`src/rtl/backend_seq_pkg.sv`:
```
// Shared types and constants for the analog-backend power-up sequencer.
package backend_seq_pkg;

  typedef enum logic [2:0] {
    StIdle,
    StLoad,
    StVcoWait,
    StChRel,
    StRdyWait,
    StMeas,
    StDone
  } seq_state_e;

  localparam int unsigned SyncDepth = 2;

  function automatic int unsigned max_u(input int unsigned a, input int unsigned b);
    return (a > b) ? a : b;
  endfunction

endpackage

```
`src/rtl/edge_sync.sv`:
```
// Multi-flop synchroniser for an asynchronous pin, plus a one-cycle rising-edge pulse.
module edge_sync
  import backend_seq_pkg::*;
(
  input  logic clk_i,
  input  logic rst_i,
  input  logic d_i,
  output logic pulse_o
);

  logic [SyncDepth-1:0] sync_q;
  logic                 last_q;

  always_ff @(posedge clk_i or posedge rst_i) begin
    if (rst_i) begin
      sync_q <= '0;
      last_q <= 1'b0;
    end else begin
      sync_q <= {sync_q[SyncDepth-2:0], d_i};
      last_q <= sync_q[SyncDepth-1];
    end
  end

  assign pulse_o = sync_q[SyncDepth-1] & ~last_q;

endmodule

```
`src/rtl/backend_seq_ctrl.sv`:
```
// Power-up sequencer: serial gain load, staggered VCO/channel reset release, ready,
// then VCO frequency measurement over a fixed reference window with re-measure on request.
module backend_seq_ctrl
  import backend_seq_pkg::*;
#(
  parameter int unsigned N_CH      = 2,
  parameter int unsigned GAIN_W    = 3,
  parameter int unsigned VCO_DLY   = 2,
  parameter int unsigned CH_DLY    = 10,
  parameter int unsigned STAGGER   = 0,
  parameter int unsigned READY_DLY = 10,
  parameter int unsigned WIN       = 1024,
  parameter int unsigned CNT_W     = 12
) (
  input  logic                     i_clk,
  input  logic                     i_resetAll,
  input  logic                     i_sclk,
  input  logic                     i_sdin,
  input  logic                     i_vco_clk,
  input  logic                     i_remeasure,
  output logic                     o_ready,
  output logic                     o_resetb_vco,
  output logic [N_CH-1:0]          o_resetb_ch,
  output logic [N_CH*GAIN_W-1:0]   o_gain,
  output logic [CNT_W-1:0]         o_vco_count,
  output logic                     o_count_valid
);

  localparam int unsigned Bits   = N_CH * GAIN_W;
  localparam int unsigned BitW   = (Bits > 1) ? $clog2(Bits) : 1;
  localparam int unsigned DlyMax = max_u(max_u(VCO_DLY, CH_DLY + STAGGER * (N_CH - 1)),
                                         max_u(READY_DLY, WIN));
  localparam int unsigned DlyW   = $clog2(DlyMax + 1);

  localparam logic [BitW-1:0]  BitLast = BitW'(Bits - 1);
  localparam logic [DlyW-1:0]  VcoLast = DlyW'(VCO_DLY - 1);
  localparam logic [DlyW-1:0]  ChLast  = DlyW'(CH_DLY - 1 + STAGGER * (N_CH - 1));
  localparam logic [DlyW-1:0]  RdyLast = DlyW'(READY_DLY - 1);
  localparam logic [DlyW-1:0]  WinLast = DlyW'(WIN - 1);
  localparam logic [CNT_W-1:0] CntMax  = {CNT_W{1'b1}};

  seq_state_e           state_q;
  logic [Bits-1:0]      shreg_q;
  logic [BitW-1:0]      bit_idx_q;
  logic [DlyW-1:0]      dly_q;
  logic [CNT_W-1:0]     vcnt_q;
  logic [SyncDepth-1:0] sdin_sync_q;
  logic                 sclk_ev;
  logic                 vco_ev;
  logic                 sdin_s;

  edge_sync u_sclk_sync (
    .clk_i  (i_clk),
    .rst_i  (i_resetAll),
    .d_i    (i_sclk),
    .pulse_o(sclk_ev)
  );

  edge_sync u_vco_sync (
    .clk_i  (i_clk),
    .rst_i  (i_resetAll),
    .d_i    (i_vco_clk),
    .pulse_o(vco_ev)
  );

  // Data takes the same flop depth as the clock pulse, so it lines up with sclk_ev.
  always_ff @(posedge i_clk or posedge i_resetAll) begin
    if (i_resetAll) sdin_sync_q <= '0;
    else            sdin_sync_q <= {sdin_sync_q[SyncDepth-2:0], i_sdin};
  end
  assign sdin_s = sdin_sync_q[SyncDepth-1];

  always_ff @(posedge i_clk or posedge i_resetAll) begin
    if (i_resetAll) begin
      state_q       <= StIdle;
      shreg_q       <= '0;
      bit_idx_q     <= '0;
      dly_q         <= '0;
      vcnt_q        <= '0;
      o_ready       <= 1'b0;
      o_resetb_vco  <= 1'b0;
      o_resetb_ch   <= '0;
      o_gain        <= '0;
      o_vco_count   <= '0;
      o_count_valid <= 1'b0;
    end else begin
      unique case (state_q)
        StIdle: state_q <= StLoad;
        StLoad: begin
          if (sclk_ev) begin
            shreg_q <= {sdin_s, shreg_q[Bits-1:1]};
            if (bit_idx_q == BitLast) begin
              o_gain    <= {sdin_s, shreg_q[Bits-1:1]};
              bit_idx_q <= '0;
              dly_q     <= '0;
              state_q   <= StVcoWait;
            end else begin
              bit_idx_q <= bit_idx_q + BitW'(1);
            end
          end
        end
        StVcoWait: begin
          if (dly_q == VcoLast) begin
            o_resetb_vco <= 1'b1;
            dly_q        <= '0;
            state_q      <= StChRel;
          end else begin
            dly_q <= dly_q + DlyW'(1);
          end
        end
        StChRel: begin
          for (int k = 0; k < int'(N_CH); k++) begin
            if (dly_q == DlyW'(CH_DLY - 1 + k * STAGGER)) o_resetb_ch[k] <= 1'b1;
          end
          if (dly_q == ChLast) begin
            dly_q   <= '0;
            state_q <= StRdyWait;
          end else begin
            dly_q <= dly_q + DlyW'(1);
          end
        end
        StRdyWait: begin
          if (dly_q == RdyLast) begin
            o_ready <= 1'b1;
            dly_q   <= '0;
            vcnt_q  <= CNT_W'(vco_ev);  // the window's first edge counts
            state_q <= StMeas;
          end else begin
            dly_q <= dly_q + DlyW'(1);
          end
        end
        StMeas: begin
          if (dly_q == WinLast) begin
            o_vco_count   <= vcnt_q;
            o_count_valid <= 1'b1;
            state_q       <= StDone;
          end else begin
            dly_q <= dly_q + DlyW'(1);
            if (vco_ev && vcnt_q != CntMax) vcnt_q <= vcnt_q + CNT_W'(1);
          end
        end
        StDone: begin
          if (i_remeasure) begin
            o_count_valid <= 1'b0;
            dly_q         <= '0;
            vcnt_q        <= CNT_W'(vco_ev);
            state_q       <= StMeas;
          end
        end
        default: state_q <= StIdle;
      endcase
    end
  end

endmodule

```
`config.mk`:
```
export PLATFORM = ihp-sg13g2
export DESIGN_NAME = backend_seq_ctrl
export DESIGN_NICKNAME = d
export VERILOG_FILES = /design/src/rtl/backend_seq_pkg.sv /design/src/rtl/edge_sync.sv /design/src/rtl/backend_seq_ctrl.sv
export SDC_FILE = /design/constraint.sdc
export NUM_CORES = 1
export LEC_CHECK = 0
export ABC_AREA = 1
export BUFFER_PORTS_ARGS = -buffer_cell sg13g2_buf_2
export CAP_MARGIN = 15
export CORE_MARGIN = 24
export CORE_UTILIZATION = 35
export CTS_BUF_LIST = sg13g2_buf_2 sg13g2_buf_4 sg13g2_buf_8
export DETAILED_ROUTE_END_ITERATION = 8
export PLACE_DENSITY_LB_ADDON = 0.1
export SLEW_MARGIN = 20
export SYNTH_ARGS = -nofsm -noshare
export SYNTH_HDL_FRONTEND = slang
export SYNTH_SLANG_ARGS = --single-unit
```
`constraint.sdc`:
```
create_clock -name i_clk -period 1.56 [get_ports i_clk]
set_input_delay 0.234 -clock i_clk [delete_from_list [all_inputs] [get_ports i_clk]]
set_output_delay 0.234 -clock i_clk [all_outputs]
set_load 0.01 [all_outputs]
```
## Word level (Yosys, flattened, before mapping)

Index checks and enable logic that the tools add are counted.

| word-level totals | value |
|---|---|
| output and inout port bits | 23 |
| logic and storage cells | 83 |
| register bits | 65 |
| bits of input ports | 6 |

| operators by class | value |
|---|---|
| add/subtract/negate cells | 3 |
| bitwise gates (word level) | 4 |
| equality and inequality tests | 20 |
| muxes and demuxes | 24 |
| reductions and logical operators | 16 |

Operators by type and width:

| cell | count |
|---|---|
| $mux 11 | 6 |
| $pmux 11 s5 | 1 |
| $mux 12 | 4 |
| $pmux 12 s3 | 1 |
| $mux 3 | 8 |
| $pmux 3 s7 | 1 |
| $ne 2x2->1 const B | 9 |
| $add 12x1->12 const B | 1 |
| $eq 3x3->1 const B | 4 |
| $ne 12x12->1 const B | 1 |
| $add 11x1->11 const B | 1 |
| $eq 11x1->1 const B | 1 |
| $eq 11x10->1 const B | 1 |
| $eq 11x4->1 const B | 1 |
| $reduce_and 2->1 | 5 |
| $reduce_and 5->1 | 2 |
| $reduce_and 7->1 | 1 |
| $eq 3x2->1 const B | 2 |
| $reduce_and 3->1 | 2 |
| $reduce_bool 5->1 | 1 |
| $add 3x1->3 const B | 1 |
| $eq 3x1->1 const B | 1 |
| $logic_not 3->1 | 1 |
| $reduce_bool 3->1 | 1 |
| other kinds (7) | 10 |

## Depth between registers and ports, before layout

Gate-level depths: netlist of the first run.

| logic depth | value |
|---|---|
| word-level depth | 6 |
| depth in mapped cells | 12 |
| depth with buffers taken out | 12 |

## Cells and area by module

From an unflattened synthesis of the first run, not the netlist that was laid out.

| second synthesis, totals | value |
|---|---|
| cell total of the unflattened synthesis | 330 |
| area, all modules | 5354.3 um^2 |

By module, submodules not included:

| module | sequential area each (um^2) | instances | area an instance (um^2) | cells an instance |
|---|---|---|---|---|
| backend_seq_ctrl | 2841.4 | 1 | 5013.2 | 318 |
| edge_sync | 147.0 | 2 | 170.6 | 6 |

## Worst setup path before layout of the first run

Ideal clock, no wire load.

| path | value |
|---|---|
| kind | register -> register |
| from | register dly_q[1] |
| to | register o_vco_count[11] |
| period minus slack after synthesis | 1.511 ns |
| data arrival time | 1.389 ns |
| path slack | 0.049 ns |
| buffers on the path | 1 |
| stages on the path, launching flop included | 9 |
| path through | dfrbpq_1 nand3_1 nor2_1 nand3_1 nor2_2 nand4_1 nor3_2 buf_2 mux2_1 |

| between the ends | value |
|---|---|
| cells in the longest elaborated chain, start to end | 2 |

Ends and longest elaborated chain:

| what | RTL line | source |
|---|---|---|
| start, declared | backend_seq_ctrl.sv:45 | `logic [DlyW-1:0] dly_q;` |
| start signal, assigned | backend_seq_ctrl.sv:108 | `dly_q <= dly_q + DlyW'(1);` |
| start signal, assigned | backend_seq_ctrl.sv:119 | `dly_q <= dly_q + DlyW'(1);` |
| start signal, assigned | backend_seq_ctrl.sv:129 | `dly_q <= dly_q + DlyW'(1);` |
| $eq 11x10->1 | backend_seq_ctrl.sv:133 | `if (dly_q == WinLast) begin` |
| $reduce_and 2->1 (no source line) | -- |  |
| end signal, assigned | backend_seq_ctrl.sv:134 | `o_vco_count <= vcnt_q;` |
| end, declared | backend_seq_ctrl.sv:25 | `output logic [CNT_W-1:0] o_vco_count,` |

Every way passes these cells.
A chain may end at the register's enable or synchronous reset.

## Worst setup path after layout of the first run

| path | value |
|---|---|
| from | register dly_q[1] |
| to | register vcnt_q[4] |

| between the ends | value |
|---|---|
| cells in the longest elaborated chain, start to end | 3 |
| elaborated cells on any way between the ends | 5 |
| classes of those cells | eq/ne (4); reduce/logical (1) |

Ends and longest elaborated chain:

| what | RTL line | source |
|---|---|---|
| $eq 11x10->1 / $eq 11x4->1 (equally long branches) | backend_seq_ctrl.sv:133, backend_seq_ctrl.sv:123 |  |
| $ne 2x2->1 (no source line) | -- |  |
| $reduce_and 5->1 (no source line) * | -- |  |
| end signal, assigned | backend_seq_ctrl.sv:126 | `vcnt_q <= CNT_W'(vco_ev);` |
| end signal, assigned | backend_seq_ctrl.sv:139 | `if (vco_ev && vcnt_q != CntMax) vcnt_q <= vcnt_q + CNT_W'(1);` |
| end signal, assigned | backend_seq_ctrl.sv:146 | `vcnt_q <= CNT_W'(vco_ev);` |
| end, declared | backend_seq_ctrl.sv:46 | `logic [CNT_W-1:0] vcnt_q;` |

Every way passes the cells marked *; elsewhere a longest branch is shown, timed or not.

==> results of run 1 <==
-- synth_stat cells --
master    count  area (sq um)
nand2_1      56           406
nand2b_1      2          18.1
nor4_1        1          10.9
a21oi_1      18           163
nand2_2       1          10.9
nor3_2        1          16.3
nor2b_1       3          27.2
a21o_1        4          50.8
nand4_1       5          54.4
o21ai_1      28           254
and3_1        1          12.7
nand3_1      18           163
xnor2_1       7           102
nand3b_1      1          12.7
buf_2         4          36.3
nor2b_2       1          12.7
buf_1         5          36.3
inv_1        45           245
dfrbpq_1     64          3140
nor2_2        1          10.9
nor3_1       19           172
nor2_1       40           290
mux2_1        5          90.7
-- worst min-delay path, delay by kind of cell --
family | cells | cell delay, ns
AO/OA/AOI/OAI | 1 | 0.10
buffers and inverters | 1 | 0.07
AND/OR/NAND/NOR | 1 | 0.05
-- report_power, final --
group	internal [uW]	total (uW)	switching, uW
combinational	427	1060	633
clock	771	1220	452
sequential	2690	2840	146
-- kinds of logic (layout without fill, tap and decap cells) --
group                  count (synthesis)  in the layout  synth area share, %
buffers and inverters                 54            143                 5.95
AO/OA/AOI/OAI                         50             50                 8.78
flip-flops                            64             64                 58.8
AND/OR/NAND/NOR                      150            150                 22.9
multiplexers                           5              5                 1.70
XOR/XNOR                               7              7                 1.91
-- final timing paths --
path	startpoint	to	cells after the start
worst max-delay path	dly_q[1]	vcnt_q[4]	12
worst min-delay path	i_remeasure	o_count_valid	3
worst max register to register	dly_q[1]	vcnt_q[4]	12
worst min register to register	u_vco_sync.sync_q[0]	u_vco_sync.sync_q[1]	0
max in group asynchronous	i_resetAll	vcnt_q[6]	4
min in group asynchronous	i_resetAll	bit_idx_q[1]	3
-- repair_timing --
action | in CTS | in global routing
endpoints found under the setup margin | 0 | 31
resized for setup | 0 | 16
setup buffers | 0 | 11
hold buffers | 3 | 0
endpoints found under the hold margin | 3 | 0
-- metal layers --
metal   global-route usage, %  vias to the layer above  wire (microns)
Metal5                      0                        -               0
Metal4                      0                        0              70
Metal3                   7.55                       22            4170
Metal2                   10.4                     1036            4660
Metal1                      -                     1296               -
-- sequential cells by signal (all words and copies together) (netlist names), 3 cells and up --
signal,count
vcnt_q,12
dly_q,11
o_gain,6
bit_idx_q,3
shreg_q,5
state_q,3
o_vco_count,12
-- layout make-up --
| type | count | area share (%) |
|---|---|---|
| repair buffers | 81 | 11.3 |
| inverters | 45 | 3.85 |
| clock buffers | 17 | 6.11 |
| flip-flops and latches | 64 | 48.9 |
| multi-input cells | 212 | 29.9 |
-- through the flow --
step | total power, uW | utilization [%] | area [sq um] | setup TNS, ns | setup WS (ns)
6_report | 5120 | 43.0 | 6420 | 0 | 0.104
5_1_grt | 5400 | 43.0 | 6420 | -0.141 | -0.0233
4_1_cts | 5080 | 41.9 | 6260 | 0 | 0.0307
3_5_place_dp | 3850 | 39.0 | 5820 | 0 | 0.0497
3_3_place_gp | 3840 | 39.0 | 5820 | 0 | 0.0431
2_1_floorplan | 3510 | - | 5330 | 0 | 0.0491
==> flow_summary_export.csv, run 1 <==
group,metric,value,unit
outcome,outcome,"finished, violations left",
outcome,violations,"fanout limit",
global_route,antenna_found_initial,0,
flow_run,max_cap_viol_count,0,
timing,timing_max_transition_violations_final,0,
floorplan,die-width,171,microns
finish,area.growth.synth_to_final,20.3,%
route,dr.first_iter.drc_count,89,
pwr,power_leakage,0.560,uW
global_route,wire_length_of_the_first_global_routing_pass,14.6,mm
floorplan,core,14900,sq um
timing,finalHoldViolations,0,
worst_setup_path,crit_path_start_kind,"flip-flop",
worst_setup_path,critical_path_class,"flip-flop to flip-flop",
timing,setup_viol,0,
synth,synth_cells,330,
worst_setup_path,max_stage_delay,0.19,ns
timing,unrepaired_setup_endpoints_after_global_routing,"yes",
floorplan,design.portCount,29,
finish,sequential_cell_area,3140,sq um
route,post-route-drc-count,0,
placed_design,port-buffer-count,28,
clock_tree,path_clk_slew,0.03,ns
timing,drv_fanout,1,
clock_tree,cts.root.buffer_cell,"buf_4",
worst_setup_path,critical_path.n_buffers_inverters,2,
pwr,vdd.ir_drop.worst,0.00772,V
timing,hold_slack,0.185,ns
synth,synth_area,5330,sq um
route,avgViaCountPerCell,5.62,
finish,stdcell_count,419,
clock_tree,cts-htree-levels,4,
synth,yosysSeqAreaShare,58.8,%
global_route,maximum_number_of_pins_on_one_net_before_global_route_repair,17,
synth,synth_net_count,336,
global_route,vias_in_the_first_global_route,2452,
clock_tree,latest_clock_arrival_within_the_worst_skew_pair,0.33,ns
floorplan,tapcell.inserted,0,
synth,cell_variety_after_synth,23,
clock_tree,cts_max_path_buffers,2,
timing,period_share,93.3,%
finish,filler_cell_count,932,
timing,clock_skew,0.00315,ns
floorplan,floorplan.die.height,171,microns
global_route,globalRouteTotalUtil,4.41,%
worst_setup_path,crit_family,"simple AND/OR/NAND/NOR gates",
finish,final_layout_size_suffix_gt1_share,16.2,%
synth,postSynthAreaPerCell,16.2,sq um
placed_design,place_inst,389,
synth,post_synthesis_register_bit_count,64,
finish,most_frequent_cells_in_the_layout,"dfrbpq_1, nand2_1, inv_1, buf_1, nor2_1",
finish,nets,427,
pwr,power_density,798,nW/um^2
worst_setup_path,critPathArrivalTime,1.67,ns
worst_setup_path,cp_data_required_time,1.77,ns
timing,max_freq,687,MHz
worst_setup_path,endpoint_kind,"flip-flop",
route,vias,2354,
clock_tree,numClockSinks,64,
clock_tree,tritoncts,"done",
timing,max_slew_margin,88.8,%
timing,worstMarginPinSlew,0.282,ns
placed_design,globalplace.congestion,0.463,
finish,multi_input_area,1920,sq um
floorplan,initial_util,35.7,%
floorplan,die-area,29400,sq um
finish,count_of_inserted_antenna_diode_cells,0,
placed_design,detailedPlacementHpwl,6.66,mm
worst_setup_path,worst-r2r-setup-slack,0.10,ns
clock_tree,cts-buffers-inserted,17,
worst_setup_path,worst-path-max-fanout,5,
finish,final_common_cell,"dfrbpq_1",
timing,finalCriticalPeriod,1.46,ns
worst_setup_path,critPathSlowestCell,"dfrbpq_1",
route,drt-total-wl,8.91,mm
synth,ys_warn_count,1,
min_path,worst_hold_class,"primary input to flip-flop",
global_route,grt_overflow,0,
route,wire_per_inst,21.3,microns
floorplan,row_count,32,
route,antenna_violating_nets_left,0,
worst_setup_path,crit_chain,"nand3_1 -> nor2_2 -> nand3_1 -> nor2_2 -> nand4_1 -> nor3_2 -> buf_1 -> nor2b_2 -> nand2_2 -> buf_8 -> nand2_1 -> nand2_1",
route,drt_pre_antenna_iters,4,
Note: power is estimated with default switching activity, not from simulation.
==> run 2, diff against run 1 <==
Settings changed: ABC_AREA 1 to default, MAX_ROUTING_LAYER from default to Metal4.
==> run 2 against run 1 <==
Net effect:
- the flow still finishes with violations (fanout limit)
- setup slack improved by 0.020 ns
- combinational power increased by 19%
- routed wire length is 9.8% higher
- power grew 5.2%
- final cell count decreased by 8.8%
- cell area up 1.4%
- via count up 3.1%
- sequential power is 3% higher
- critical endpoint is now vcnt_q[10]
- largest cell class unchanged
- largest power group unchanged
==> flow_summary_export.csv, run 2 <==
group,metric,value,unit
placed_design,place_area,6060,sq um
synth,synth_cells,312,
synth,yosysSeqAreaShare,55.5,%
finish,final_layout_size_suffix_gt1_share,15.2,%
finish,count_of_inserted_antenna_diode_cells,0,
timing,timing_max_transition_violations_final,0,
global_route,wire_length_of_the_first_global_routing_pass,15.7,mm
worst_setup_path,critPathSlowestCell,"a221oi_1",
clock_tree,cts.root.buffer_cell,"buf_4",
synth,yosys.area.top_type,"dfrbpq_1",
route,drt-total-wl,9.78,mm
route,metal3_length,4.65,mm
worst_setup_path,critical_path.n_buffers_inverters,1,
worst_setup_path,reg2reg_end,"vcnt_q[10]",
floorplan,initial_util,36.8,%
worst_setup_path,worst-path-max-fanout,7,
pwr,power_density,829,nW/um^2
timing,max_freq,696,MHz
synth,synth_net_count,318,
clock_tree,cts-buffers-inserted,17,
worst_setup_path,worst_r2r_src,"dly_q[4]",
pwr,vdd.ir_drop.worst,0.00869,V
route,metal2Wirelength,5.02,mm
route,avgViaCountPerCell,6.35,
global_route,globalRouteTotalUtil,6.21,%
synth,cell_variety_after_synth,32,
clock_tree,tritoncts,"done",
placed_design,globalplace.congestion,0.592,
min_path,worst_hold_class,"primary input to asynchronous set/reset pin",
finish,final_area,6500,sq um
timing,setup_total_negative_slack,0,ns
floorplan,design.portCount,29,
pwr,clkPwrFrac,22.6,%
synth,ys_top_cells_by_count,"dfrbpq_1, o21ai_1, nand2_1",
synth,synth_area,5640,sq um
synth,synth_most_common_cell,"dfrbpq_1",
finish,final_common_cell,"dfrbpq_1",
clock_tree,postCtsSetupBuffers,0,
floorplan,floorplan.die.height,175,microns
pwr,seqPwrFrac,54.1,%
pwr,power_switching,1330,uW
clock_tree,latest_clock_arrival_within_the_worst_skew_pair,0.34,ns
timing,unrepaired_setup_endpoints_after_global_routing,"no",
floorplan,core,15300,sq um
synth,postSynthAreaPerCell,18.1,sq um
pwr,power.combinational.fraction,23.3,%
pwr,switching_share,24.7,%
clock_tree,ctsResizeCount,0,
finish,top_regs,"o_vco_count (12), vcnt_q (12), dly_q (11)",
synth,portion_of_synthesized_cell_area_occupied_by_the_leading_cell_type,55.5,%
pwr,design_power_total,5390,uW
worst_setup_path,crit_path_start_kind,"flip-flop",
global_route,vias_in_the_first_global_route,2538,
route,post-route-drc-count,0,
route,route.top_layer_used,"Metal4",
pwr,power_leakage,0.582,uW
timing,finalHoldViolations,0,
finish,nets,390,
global_route,maximum_number_of_pins_on_one_net_before_global_route_repair,17,
route,dr.first_iter.drc_count,128,
finish,final_util,42.4,%
floorplan,die-area,30600,sq um
route,wire_per_inst,25.6,microns
timing,worstMarginPinSlew,0.399,ns
timing,max_slew_margin,84.1,%
worst_setup_path,critical_path_class,"flip-flop to flip-flop",
worst_setup_path,crit_cells,6,
worst_setup_path,crit_chain,"and3_1 -> nand4_1 -> a221oi_1 -> nor2_2 -> buf_1 -> a22oi_1",
route,routed-wl-metal4,114,microns
synth,netlist_top_cells_area,"dfrbpq_1, mux2_1, o21ai_1, a21oi_1, nand3_1",
clock_tree,cts-htree-levels,4,
route,antenna_violating_nets_left,0,
timing,hold_slack,0.176,ns
worst_setup_path,endpoint_kind,"flip-flop",
route,drt_pre_antenna_iters,4,
worst_setup_path,crit_family,"compound AO/OA/AOI/OAI gates",
worst_setup_path,max_stage_delay,0.41,ns
finish,filler_cell_count,956,
worst_setup_path,cp_data_required_time,1.76,ns
clock_tree,path_clk_slew,0.04,ns
timing,drv_fanout,1,
route,vias,2426,
worst_setup_path,critPathArrivalTime,1.64,ns
pwr,internal_power,4060,uW
timing,setup_viol,0,
worst_setup_path,worst-r2r-setup-slack,0.12,ns
timing,finalCriticalPeriod,1.44,ns
global_route,antenna_found_initial,0,
finish,most_frequent_cells_in_the_layout,"dfrbpq_1, buf_2, buf_1, o21ai_1, nand2_1",
synth,synthFlopType,"dfrbpq_1",
synth,post_synthesis_register_bit_count,64,
outcome,outcome,"finished, violations left",
outcome,violations,"fanout limit",
floorplan,tapcell.inserted,0,
worst_setup_path,reg2regPathDepth,6,
flow_run,max_cap_viol_count,0,
floorplan,die-width,175,microns
timing,clock_skew,0.0128,ns
placed_design,port-buffer-count,28,
clock_tree,cts_max_path_buffers,2,
placed_design,detailedPlacementHpwl,7.41,mm
synth,ys_warn_count,1,
clock_tree,numClockSinks,64,
floorplan,row_count,32,
timing,period_share,92.1,%
finish,area.growth.synth_to_final,15.2,%
global_route,grt_overflow,0,
-- run 2: cell types whose count changed after synthesis, sizes merged, moves of 6 or more --
| cell | delta |
|---|---|
| and4 | +7 |
| nor3 | -9 |
| nor2 | -27 |
| nand2 | -33 |
| inv | -32 |
| a21o | +9 |
| buf | +8 |
| a22oi | +9 |
| and2 | +9 |
| mux2 | +12 |
| nand4 | +6 |
-- run 2: timing repair --
action / 4_1_cts / 5_1_grt
hold endpoints to repair: 3 / 0
endpoints found under the setup margin: 0 / 0
hold buffers: 3 / 0
-- run 2: per-stage QoR --
step	worst slack, ns	cells
2_1_floorplan	0.258	312
3_3_place_gp	0.198	362
3_5_place_dp	0.174	362
4_1_cts	0.163	382
5_1_grt	0.0302	382
6_report	0.124	382
-- run 2: worst reg2reg max path, delay by kind of cell (launching register included) --
| family | cells | stage delay, ns |
|---|---|---|
| AOI/OAI and AO/OA | 2 | 0.50 |
| buffers and inverters | 1 | 0.14 |
| DFF | 1 | 0.24 |
| and+or+nand+nor | 3 | 0.43 |
-- run 2: metal layers --
| layer | vias up | track usage [%] |
|---|---|---|
| Metal5 | - | - |
| Metal4 | 0 | 0 |
| Metal2 | 1100 | 10.5 |
| Metal3 | 18 | 7.72 |
| Metal1 | 1308 | - |
-- run 2: how the worst max path moves through the flow --
stage,from,endpoint,slack (ns)
floorplan,dly_q[3],vcnt_q[0],0.26
global placement,dly_q[2],vcnt_q[6],0.20
detailed placement,dly_q[7],vcnt_q[6],0.17
CTS,dly_q[4],vcnt_q[6],0.16
global route,dly_q[4],vcnt_q[7],0.03
finish,dly_q[4],vcnt_q[10],0.12
-- run 2: logic make-up (layout without fill, tap and decap cells) --
kind of cell / count (synthesis) / in the layout / synth area share (%)
simple gates: 126 / 126 / 21.2
buf+inv: 30 / 100 / 4.08
compound gates: 71 / 71 / 12.7
xor+xnor: 4 / 4 / 1.03
mux: 17 / 17 / 5.46
flops: 64 / 64 / 55.5
-- run 2: final cells by class --
cell class / count / area, sq um / area share, %
Sequential cell: 64 / 3140 / 48.2
Multi-Input combinational cell: 218 / 2280 / 35.0
Timing Repair Buffer: 70 / 626 / 9.62
Clock buffer: 17 / 392 / 6.03
Inverter: 13 / 72.6 / 1.12
-- run 2: power by group through the flow --
stage | Clock [uW] | Sequential [uW] | Combinational (uW)
after floorplan | 0 | 2910 | 879
after global placement | 0 | 2940 | 1260
after detailed placement | 0 | 2950 | 1250
after CTS | 1250 | 2930 | 1270
after global routing | 1330 | 2960 | 1410
final | 1220 | 2920 | 1260
==> run 3, diff against run 2 <==
Settings changed: CORE_ASPECT_RATIO from default to 1.1.
==> run 3 against run 2 <==
Net effect:
- the run still ends with fanout limit unresolved
- die area is essentially flat
- cell area down 0.50%
- register-to-register slack better by 0.07 ns
- first-iteration DRC count is 43% lower
- critical path type unchanged
==> flow_summary_export.csv, run 3 (same netlist as run 2, synthesis figures left out) <==
group,metric,value,unit
global_route,globalRouteTotalUtil,6.39,%
global_route,wire_length_of_the_first_global_routing_pass,16.2,mm
route,wire_per_inst,26.1,microns
worst_setup_path,critical_path_class,"flip-flop to flip-flop",
timing,finalCriticalPeriod,1.37,ns
global_route,maximum_number_of_pins_on_one_net_before_global_route_repair,17,
worst_setup_path,cp_data_required_time,1.75,ns
timing,drv_fanout,1,
worst_setup_path,reg2reg_end,"vcnt_q[7]",
finish,filler_cell_count,960,
min_path,worst_hold_class,"primary input to asynchronous set/reset pin",
clock_tree,ctsResizeCount,0,
finish,nets,390,
finish,final_area,6470,sq um
worst_setup_path,worst_r2r_src,"dly_q[4]",
clock_tree,cts_max_path_buffers,2,
placed_design,port-buffer-count,28,
floorplan,row_count,34,
timing,clock_skew,0.00570,ns
worst_setup_path,crit_start,"dly_q[4]",
worst_setup_path,reg2regPathDepth,7,
placed_design,place_area,6010,sq um
worst_setup_path,worst-r2r-setup-slack,0.19,ns
timing,setup_viol,0,
finish,count_of_inserted_antenna_diode_cells,0,
floorplan,die-width,169,microns
route,post-route-drc-count,0,
route,vias,2485,
finish,most_frequent_cells_in_the_layout,"dfrbpq_1, buf_1, buf_2, o21ai_1, nand2_1",
clock_tree,path_clk_slew,0.03,ns
pwr,power_leakage,0.599,uW
worst_setup_path,crit_path_start_kind,"flip-flop",
clock_tree,cts.root.buffer_cell,"buf_4",
route,antenna_violating_nets_left,0,
clock_tree,latest_clock_arrival_within_the_worst_skew_pair,0.33,ns
finish,final_layout_size_suffix_gt1_share,14.1,%
clock_tree,cts-buffers-inserted,17,
global_route,grt_overflow,0,
global_route,antenna_found_initial,0,
finish,multi_input_area,2280,sq um
outcome,violations,"fanout limit",
finish,top_regs,"o_vco_count (12), vcnt_q (12), dly_q (11)",
timing,timing_max_transition_violations_final,0,
worst_setup_path,critPathArrivalTime,1.56,ns
pwr,power.combinational.fraction,22.2,%
flow_run,max_cap_viol_count,0,
finish,sequential_cell_area,3140,sq um
route,drt-total-wl,9.97,mm
placed_design,globalplace.congestion,0.588,
route,drt_pre_antenna_iters,4,
pwr,power_density,830,nW/um^2
timing,finalHoldViolations,0,
pwr,power_switching,1350,uW
timing,period_share,87.8,%
pwr,internal_power,4020,uW
placed_design,detailedPlacementHpwl,7.41,mm
floorplan,floorplan.die.height,181,microns
timing,unrepaired_setup_endpoints_after_global_routing,"no",
floorplan,tapcell.inserted,0,
timing,setup_total_negative_slack,0,ns
floorplan,die-area,30600,sq um
finish,area.growth.synth_to_final,14.7,%
clock_tree,numClockSinks,64,
floorplan,core,15500,sq um
floorplan,initial_util,36.3,%
outcome,outcome,"finished, violations left",
worst_setup_path,endpoint_kind,"flip-flop",
pwr,clkPwrFrac,22.9,%
timing,max_slew_margin,87.6,%
clock_tree,cts-htree-levels,4,
pwr,switching_share,25.2,%
timing,worstMarginPinSlew,0.311,ns
global_route,vias_in_the_first_global_route,2565,
pwr,seqPwrFrac,54.9,%
route,dr.first_iter.drc_count,73,
clock_tree,tritoncts,"done",
floorplan,design.portCount,29,
route,avgViaCountPerCell,6.51,
worst_setup_path,endpoint,"vcnt_q[7]",
timing,max_freq,730,MHz
finish,final_common_cell,"dfrbpq_1",
worst_setup_path,worst-path-max-fanout,8,
pwr,vdd.ir_drop.worst,0.0251,V
-- run 3: cell types whose count changed in the layout (fill, tap and decap cells not counted) --
cell	delta
buf_1	+4
buf_2	-1
buf_8	-1
buf_4	-2
-- run 3: how the worst min path moves through the flow --
stage | from | end | slack [ns] | cells past startpoint
global route | i_resetAll | o_gain[1] | 0.15 | 2
floorplan | sdin_sync_q[0] | sdin_sync_q[1] | 0.18 | 0
detailed placement | sdin_sync_q[0] | sdin_sync_q[1] | 0.19 | 0
global placement | u_sclk_sync.sync_q[0] | u_sclk_sync.sync_q[1] | 0.18 | 0
finish | i_resetAll | o_gain[0] | 0.17 | 2
CTS | i_resetAll | o_gain[1] | 0.16 | 2
-- run 3: layout make-up --
class	count	area share, %
Sequential cell	64	48.4
Multi-Input combinational cell	218	35.2
Timing Repair Buffer	70	9.17
Clock buffer	17	6.06
Inverter	13	1.12
-- run 3: layer usage --
metal / global-route usage, % / wire, microns / vias to the layer above
Metal5: - / 0 / -
Metal4: 0.130 / 157 / 0
Metal3: 7.97 / 4690 / 32
Metal2: 10.7 / 5120 / 1144
Metal1: - / - / 1309
-- run 3: power groups by stage --
stage	Clock, uW	Sequential (uW)	Combinational, uW
after floorplan	0	2910	879
after global placement	0	2970	1180
after detailed placement	0	2980	1170
after CTS	1270	2960	1180
after global routing	1350	3000	1330
final	1230	2950	1190
-- run 3: timing repair --
action	4_1_cts	5_1_grt
hold buffers	3	0
hold endpoints to repair	3	0
setup buffers	0	2
setup endpoints to repair	0	4
-- run 3: per-stage QoR --
| step | setup slack (ns) | hold WS (ns) | power, uW | cells | utilization (%) |
|---|---|---|---|---|---|
| after floorplan | 0.258 | 0.184 | 3790 | 312 | - |
| after global placement | 0.150 | 0.185 | 4150 | 360 | 38.7 |
| after detailed placement | 0.119 | 0.190 | 4150 | 360 | 38.7 |
| after CTS | 0.0946 | 0.159 | 5400 | 380 | 41.5 |
| after global routing | 0.0749 | 0.151 | 5680 | 382 | 41.6 |
| final | 0.190 | 0.173 | 5370 | 382 | 41.6 |
-- run 3: critical path: stages, from the launching register on --
cell,delay (ns)
dfrbpq_1,0.24
and3_1,0.17
nand4_1,0.17
buf_1,0.12
a221oi_1,0.25
nor2_2,0.08
buf_2,0.13
a22oi_1,0.08
